<file path="src/rtl/alu_status_stage_if.sv">
// Operand/result bundle between the controller/shifter and alu_status_stage.
// master drives operands and load strobes; slave returns result and flags.
interface alu_status_stage_if #(
  parameter int WIDTH = 16
);
  logic [WIDTH-1:0] ain;
  logic [WIDTH-1:0] bin;
  logic [1:0]       alu_op;
  logic             loadc;
  logic             loads;
  logic [WIDTH-1:0] c;
  logic             z;
  logic             n;
  logic             v;
  logic             c_valid;

  modport master (
    output ain, bin, alu_op, loadc, loads,
    input  c, z, n, v, c_valid
  );

  modport slave (
    input  ain, bin, alu_op, loadc, loads,
    output c, z, n, v, c_valid
  );
endinterface

</file>
<file path="src/rtl/alu_status_stage.sv">
// Execute stage after the barrel shifter: ADD/SUB/AND/NOT-B into C, Z/N/V status.
// Define ALU_OVF_EN to build the overflow flag; otherwise v is tied to 0.
module alu_status_stage #(
  parameter int WIDTH = 16
) (
  input logic               clk,
  input logic               rst_n,
  alu_status_stage_if.slave bus
);

  logic [WIDTH-1:0] res;
  logic [WIDTH-1:0] c_q, c_d;
  logic             z_q, z_d;
  logic             n_q, n_d;
  logic             cv_q, cv_d;

  always_comb begin
    res = '0;
    unique case (bus.alu_op)
      2'b00: res = bus.ain + bus.bin;
      2'b01: res = bus.ain - bus.bin;
      2'b10: res = bus.ain & bus.bin;
      2'b11: res = ~bus.bin;
    endcase
  end

  always_comb begin
    c_d  = c_q;
    z_d  = z_q;
    n_d  = n_q;
    cv_d = bus.loadc;
    if (bus.loadc) c_d = res;
    if (bus.loads) begin
      z_d = (res == '0);
      n_d = res[WIDTH-1];
    end
  end

  always_ff @(posedge clk) begin
    if (!rst_n) begin
      c_q  <= '0;
      z_q  <= 1'b0;
      n_q  <= 1'b0;
      cv_q <= 1'b0;
    end else begin
      c_q  <= c_d;
      z_q  <= z_d;
      n_q  <= n_d;
      cv_q <= cv_d;
    end
  end

`ifdef ALU_OVF_EN
  logic sa, sb, sr;
  logic ovf;
  logic v_q, v_d;

  assign sa = bus.ain[WIDTH-1];
  assign sb = bus.bin[WIDTH-1];
  assign sr = res[WIDTH-1];

  // Signed overflow only exists for the arithmetic ops
  always_comb begin
    ovf = 1'b0;
    unique case (bus.alu_op)
      2'b00: ovf = (sa == sb) && (sr != sa);
      2'b01: ovf = (sa != sb) && (sr != sa);
      2'b10: ovf = 1'b0;
      2'b11: ovf = 1'b0;
    endcase
  end

  always_comb begin
    v_d = v_q;
    if (bus.loads) v_d = ovf;
  end

  always_ff @(posedge clk) begin
    if (!rst_n) v_q <= 1'b0;
    else        v_q <= v_d;
  end

  assign bus.v = v_q;
`else
  assign bus.v = 1'b0;
`endif

  assign bus.c       = c_q;
  assign bus.z       = z_q;
  assign bus.n       = n_q;
  assign bus.c_valid = cv_q;

endmodule

</file>
<file path="src/flat_wrapper.sv">
// flat-port wrapper written by rule: the top's interface ports become plain ports
module alu_status_stage_flat 
#(
  parameter int WIDTH = 16
)
  (clk, rst_n, bus_ain, bus_bin, bus_alu_op, bus_loadc, bus_loads, bus_c, bus_z, bus_n, bus_v, bus_c_valid);
  alu_status_stage_if #(.WIDTH(WIDTH)) bus_i ();
  input logic clk;
  input logic rst_n;
  input wire logic [$bits(bus_i.ain)-1:0] bus_ain;
  input wire logic [$bits(bus_i.bin)-1:0] bus_bin;
  input wire logic [$bits(bus_i.alu_op)-1:0] bus_alu_op;
  input wire logic [$bits(bus_i.loadc)-1:0] bus_loadc;
  input wire logic [$bits(bus_i.loads)-1:0] bus_loads;
  output wire logic [$bits(bus_i.c)-1:0] bus_c;
  output wire logic [$bits(bus_i.z)-1:0] bus_z;
  output wire logic [$bits(bus_i.n)-1:0] bus_n;
  output wire logic [$bits(bus_i.v)-1:0] bus_v;
  output wire logic [$bits(bus_i.c_valid)-1:0] bus_c_valid;
  assign bus_i.ain = bus_ain;
  assign bus_i.bin = bus_bin;
  assign bus_i.alu_op = bus_alu_op;
  assign bus_i.loadc = bus_loadc;
  assign bus_i.loads = bus_loads;
  assign bus_c = bus_i.c;
  assign bus_z = bus_i.z;
  assign bus_n = bus_i.n;
  assign bus_v = bus_i.v;
  assign bus_c_valid = bus_i.c_valid;
  alu_status_stage #(.WIDTH(WIDTH)) u_core (.clk(clk), .rst_n(rst_n), .bus(bus_i));
endmodule
</file>
<file path="config.mk">
export PLATFORM = ihp-sg13g2
export DESIGN_NAME = alu_status_stage_flat
export DESIGN_NICKNAME = d
export VERILOG_FILES = /design/src/rtl/alu_status_stage_if.sv /design/src/rtl/alu_status_stage.sv /design/src/flat_wrapper.sv
export SDC_FILE = /design/constraint.sdc
export NUM_CORES = 1
export LEC_CHECK = 0
export BUFFER_PORTS_ARGS = -buffer_cell sg13g2_buf_4
export CAP_MARGIN = 20
export CORE_ASPECT_RATIO = 0.8
export CORE_MARGIN = 20
export CORE_UTILIZATION = 45
export DETAILED_ROUTE_END_ITERATION = 7
export PLACE_DENSITY = 0.65
export SLEW_MARGIN = 25
export SYNTH_ARGS = -nofsm -noshare
export SYNTH_HDL_FRONTEND = slang
export SYNTH_SLANG_ARGS = --single-unit
</file>
<file path="constraint.sdc">
create_clock -name clk -period 2.81 [get_ports clk]
set_clock_uncertainty 0.2 [all_clocks]
set_input_delay 0.281 -clock clk [delete_from_list [all_inputs] [get_ports clk]]
set_output_delay 0.281 -clock clk [all_outputs]
set_load 0.02 [all_outputs]
</file>
==> results.cfg, run 1 <==
[outcome]
status = finished clean

[grt]
grt-ovfl-total = 0
grt_pass1_vias = 4128
grt_pass1_wl_um = 24670
metal2_usage_pct = 21.27
grt_usage_pct = 8.217
antenna_found_initial = 0
metal4_usage_pct = 0.1450
use_metal3_pct = 12.40
grt_max_degree = 9
busiest_layer = Metal2

[layout]
antennaDiodeCount = 0
nets = 756
layout-drive-gt1-share_pct = 14.09
area_delta_synth_final_pct = 26.31
fin_area_um2 = 7796
final_cells = 717

[critical_path]
worstPathArrival_ns = 2.63
end_kind = flip-flop
worstSetupPathType = in -> reg
r2r-start = u_core.bus.c[5]
timing.critical_path.from = bus_alu_op[0]
crit_top_cell = a221oi_1
cp-start-kind = input pin
path_max_fanout = 8
cpPeakStageDelay_ns = 0.22
crit_slowest_cell = or4_1
worstPathRequired_ns = 2.67
crit_path_cell_trace = buf_16, nor2b_2, buf_8, o21ai_1, nand3_1, o21ai_1, a221oi_1, buf_2, or4_1, buf_2, a221oi_1, a221oi_1, a221oi_1, nor2_2, mux2_1, nor4_2, nand4_1, o21ai_1

[drt]
via_per_inst = 5.912
antenna_left = 0
initialDrtViolationCount = 236
vias = 4239
drc_errors = 0
wirelength_um = 15170
avgRoutedWirePerCell_um = 21.16
dr.pass1.iters = 4

[synth]
synthTopCellsByArea = dfrbpq_1, nor2_1, o21ai_1, a21oi_1, nand2_1
synthFlopType = dfrbpq_1
synth_top_area_share_pct = 15.08
netlist_area_um2 = 6173
synth-seq-cells = 19
syn_avg_cell_area_um2 = 11.10
yosysTopAreaCell = dfrbpq_1
seq_area_frac_synth_pct = 15.08
postSynthCellCount = 556
synth.distinct_cells = 36
ys_warn_count = 1

[sta]
worst_pin_slew_ns = 0.3222
setup_ws_ns = 0.03776
setup_viol = 0
drv_fanout = 0
hold_viol_final = 0
rsz0062_at_grt = yes
timing.hold.ws_ns = 0.04620
slew_viol_final = 0
timing.fmax_mhz = 360.7
slew-limit-headroom_pct = 87.15
finalCriticalPeriod_ns = 2.772
period_share_pct = 98.66

[clocking]
cts_buffers = 5
clockRootBuffer = buf_4
numClockSinks = 19
cts_max_level = 2
holdBufCountCts = 0
clk_latency_ns = 0.18
cts_tree = built
cts_buffer_depth = 2
cts.clk_slew.worst_paths_ns = 0.04

[die]
nWellTaps = 0
core-area_um2 = 13330
die_w_um = 170.9
rows = 27
initial_core_util_pct = 46.32
die_y_um = 144.8
dieArea_um2 = 24750
pin_count = 58

[power]
total_power_mw = 1.017
leakagePower_nw = 376.7
p_per_area_nw_per_um2 = 130.5
irDropWorstVdd_uv = 2345

[placement]
postPlaceCellArea_um2 = 7528
dpl.cell_count = 701
io_buffer_count = 56
place_congestion = 0.4981
place_ws_ns = -0.2599
dp_hpwl_um = 12740

[worst_hold_path]
min-delay-start = bus_loads
min_path_type = in -> reg

[job]
cap_violations = 0
## where the power goes
part           internal [mW]  switching (mW)
clock network         0.0664          0.0611
registers              0.391         0.00745
logic                  0.227           0.263
total                  0.685           0.332
## state kept, by name, summed over array words and instances (netlist names)
name / flops
u_core.bus.c: 16
u_core.bus.c_valid: 1
u_core.bus.n: 1
u_core.bus.z: 1
## what timing repair did
action,in CTS,in global routing
pin swaps,1,22
setup buffers,1,9
gates resized for setup,0,23
endpoints found under the setup margin,2,5
## critical path, delay by kind of cell
| family | cells | cell delay [ns] |
|---|---|---|
| mux | 1 | 0.14 |
| compound gates | 7 | 0.98 |
| simple gates | 6 | 0.85 |
| buf+inv | 4 | 0.37 |
## layout make-up
class                           instances  area (um^2)
Clock buffer                            5        72.58
Clock inverter                          1        5.443
Fill cell                             816         5528
Inverter                               26        141.5
Multi-Input combinational cell        457         4623
Sequential cell                        19        930.8
Tie cell                               20        145.2
Timing Repair Buffer                  189         1878
## final timing paths
check                          to  slack (ns)  cells past startpoint
setup reg to reg  u_core.bus.c[5]        2.06                      3
hold reg to reg      u_core.bus.z        0.10                      2
hold / removal       u_core.bus.n        0.05                      2
setup / recovery     u_core.bus.z        0.04                     18
## layout by cell type (no fill, tap or decap), drive strengths merged, types with 18 or more instances in the layout
master    n
a21oi    47
a221oi   18
buf     194
dfrbpq   19
inv      27
nand2    48
nand3    36
nor2     77
nor3     29
o21ai    51
tiehi    19
xnor2    24
## logic make-up after synthesis
| logic type | share of synthesized area (%) |
|---|---|
| buffers and inverters | 10.76 |
| AOI/OAI and AO/OA | 21.13 |
| muxes | 4.703 |
| other | 0.2352 |
| DFF | 15.08 |
| and+or+nand+nor | 40.33 |
| xor gates and xnor gates | 7.761 |
## Yosys cell counts, drive strengths merged, types with 9 or more instances
cell	number
a21oi	47
a221oi	18
a22oi	9
and2	15
buf	52
dfrbpq	19
inv	26
mux2	16
nand2	48
nand2b	16
nand3	36
nor2	77
nor2b	13
nor3	29
nor4	9
o21ai	51
xnor2	24
xor2	9
## routing by layer
metal   up-vias  wire length (um)
Metal1     2234                 -
Metal3      118              6356
Metal5        -                 0
Metal4        0               607
Metal2     1887              8207
## through the flow
| stage | setup TNS, ns | utilization [%] |
|---|---|---|
| 2_1_floorplan | -0.03015 | - |
| 4_1_cts | 0 | 57.15 |
| 5_1_grt | -0.3919 | 58.51 |
| 3_5_place_dp | -0.9631 | 56.50 |
| 3_3_place_gp | -0.7608 | 56.50 |
| 6_report | 0 | 58.51 |
No activity file was read; power rests on OpenSTA's default activity.
==> run 2, diff against run 1 <==
--- a/config.mk
+++ b/config.mk
@@ -5,13 +5,14 @@
 export SDC_FILE = /design/constraint.sdc
 export NUM_CORES = 1
 export LEC_CHECK = 0
+export ABC_AREA = 1
 export BUFFER_PORTS_ARGS = -buffer_cell sg13g2_buf_4
 export CAP_MARGIN = 20
 export CORE_ASPECT_RATIO = 0.8
 export CORE_MARGIN = 20
 export CORE_UTILIZATION = 45
 export DETAILED_ROUTE_END_ITERATION = 7
-export PLACE_DENSITY = 0.65
+export PLACE_DENSITY = 0.72
 export SLEW_MARGIN = 25
 export SYNTH_ARGS = -nofsm -noshare
 export SYNTH_HDL_FRONTEND = slang
==> run 2 against run 1 <==
  * Utilization increased by 3.6 points
  * Critical endpoint unchanged
  * Flip-flop and latch count unchanged
  * Sequential share of layout area increased by 7.9 points
  * Final cell count decreased by 41%
==> results.cfg, run 2 <==
[clocking]
cts.clk_slew.worst_paths_ns = 0.04
cts_buffer_depth = 2
clk_latency_ns = 0.18
cts_buffers = 5
holdBufCountCts = 0
cts_resized = 0
cts_max_level = 2
numClockSinks = 19
cts_tree = built
clockRootBuffer = buf_4

[critical_path]
worstPathRequired_ns = 2.67
cp-start-kind = input pin
r2r-start = u_core.bus.c[7]
path_max_fanout = 7
timing.critical_path.from = bus_alu_op[1]
end_kind = flip-flop
worstSetupPathType = in -> reg
worstPathArrival_ns = 2.38

[sta]
worst_pin_slew_ns = 0.2392
drv_fanout = 0
timing.hold.ws_ns = 0.07247
finalCriticalPeriod_ns = 2.513
slew_viol_final = 0
rsz0062_at_grt = no
period_share_pct = 89.42
tns_ns = 0
slew-limit-headroom_pct = 90.46
hold_viol_final = 0
timing.fmax_mhz = 398.0
setup_viol = 0

[worst_hold_path]
min_path_type = in -> reg
min-delay-start = rst_n

[die]
core-area_um2 = 7548
initial_core_util_pct = 48.13
dieArea_um2 = 16900
rows = 20
nWellTaps = 0
die_y_um = 120.4
die_w_um = 140.5
pin_count = 58

[power]
switching_share_pct = 27.59
total_power_mw = 0.7878
power_frac_comb_pct = 33.6
netSwitchingPower_mw = 0.2173
irDropWorstVdd_uv = 3063
pwr-share-seq_pct = 50.5
leakagePower_nw = 197.5
p_per_area_nw_per_um2 = 168.1
p_int_mw = 0.5703
p_clk_share_pct = 15.9

[grt]
grt_pass1_wl_um = 13620
antenna_found_initial = 0
grt_max_degree = 9
grt-ovfl-total = 0
grt_pass1_vias = 2255
grt_usage_pct = 6.914

[layout]
antennaDiodeCount = 0
largest_reg_flops = 16
layout_commonest_cell = buf_4
fin_area_um2 = 4687
final_cell_mix = buf_4, nand2_1, o21ai_1
nets = 462
area_delta_synth_final_pct = 29.02
layout-drive-gt1-share_pct = 18.68
final_cells = 423

[drt]
wl_metal4_um = 105
initialDrtViolationCount = 93
drc_errors = 0
via_per_inst = 5.324
drt-metal2-wl_um = 4504
vias = 2252
wl_metal3_um = 3735
avgRoutedWirePerCell_um = 19.73
dr.pass1.iters = 4
wirelength_um = 8345
antenna_left = 0

[synth]
postSynthCellCount = 338
synth-seq-cells = 19
synthTopCellsByArea = dfrbpq_1, o21ai_1, nand2_1, a21oi_1, nor2_1
synthTopCellsByCount = nand2_1, o21ai_1, inv_1
netlist_area_um2 = 3632
synth.distinct_cells = 29
synth_top_area_share_pct = 25.62
synthFlopType = dfrbpq_1
seq_area_frac_synth_pct = 25.62
yosysTopAreaCell = dfrbpq_1
ys_warn_count = 1
yosysMostFrequentCell = nand2_1
syn_avg_cell_area_um2 = 10.75

[outcome]
status = finished clean

[job]
cap_violations = 0

[placement]
dp_hpwl_um = 7201
io_buffer_count = 56
place_congestion = 0.4992
postPlaceCellArea_um2 = 4601
dpl.cell_count = 416
run 2: cell count changes after synthesis, moves of 10 or more:
cell,change
and2_1,-13
buf_1,-21
xnor2_1,-11
nand2_2,+10
a221oi_1,-18
buf_2,-14
inv_1,+17
nand3_1,-11
nor2_1,-33
a21oi_1,-13
mux2_1,-16
nor3_1,-25
run 2: power groups by stage:
stage	registers, mW	clock network, mW	logic, mW
4_1_cts	0.398	0.128	0.264
2_1_floorplan	0.411	0	0.155
6_report	0.398	0.125	0.265
3_5_place_dp	0.402	0	0.263
3_3_place_gp	0.401	0	0.258
5_1_grt	0.399	0.138	0.296
run 2: logic make-up after synthesis:
logic type	count (synthesis)	share of synthesized area [%]
simple gates	164	37.41
flops	19	25.62
other cells	2	0.3996
compound gates	82	20.93
buf+inv	54	8.841
xor+xnor	17	6.793
run 2: layer usage:
metal	vias up	track usage, %	part of all wire [%]
Metal5	-	0	0
Metal4	0	0	1.3
Metal3	28	10.97	45
Metal2	973	17.58	54
Metal1	1251	-	-
run 2: repair_timing:
item | in CTS | in global routing
setup buffers | 0 | 1
hold endpoints to repair | 0 | 0
endpoints found under the setup margin | 0 | 1
run 2: path summary, 6_finish.rpt:
kind                                         to  slack [ns]  cells after the start
worst max-delay path               u_core.bus.z        0.30                     26
worst min-delay path            u_core.bus.c[6]        0.07                      3
worst max register to register  u_core.bus.c[7]        2.13                      2
worst min register to register  u_core.bus.c[1]        0.13                      2
run 2: per-stage QoR:
stage | utilization [%] | setup WS [ns]
finish | 62.09 | 0.2973
global route | 62.09 | 0.01751
CTS | 62.00 | 0.3180
detailed placement | 60.96 | 0.1323
global placement | 60.96 | 0.1813
floorplan | - | 0.5060
run 2: layout make-up:
type	instances	area, um^2
timing repair buffer	70	914.5
clock buffer	5	72.58
tie	20	145.2
clock inverter	1	5.443
multi-input combinational	263	2366
inverter	45	252.2
fill	462	2861
sequential	19	930.8
run 2: critical path, stage by stage:
cell and delay (ns):
buf_4 0.08, inv_4 0.03, nand2_2 0.10, nand2_1 0.06
nand2_1 0.07, a21oi_1 0.11, a21oi_2 0.06, o21ai_1 0.16
nand2_1 0.09, nand2_2 0.06, nand2_2 0.06, nand3_1 0.06
nand3_1 0.10, nand2_1 0.08, nand3_1 0.11, nand2_1 0.07
nand3_1 0.12, nand2_1 0.07, nand3_1 0.10, nand2_1 0.06
nand3_1 0.09, nand3_1 0.06, nand2_1 0.08, nor2_1 0.08
nand2_2 0.07, a21oi_2 0.06
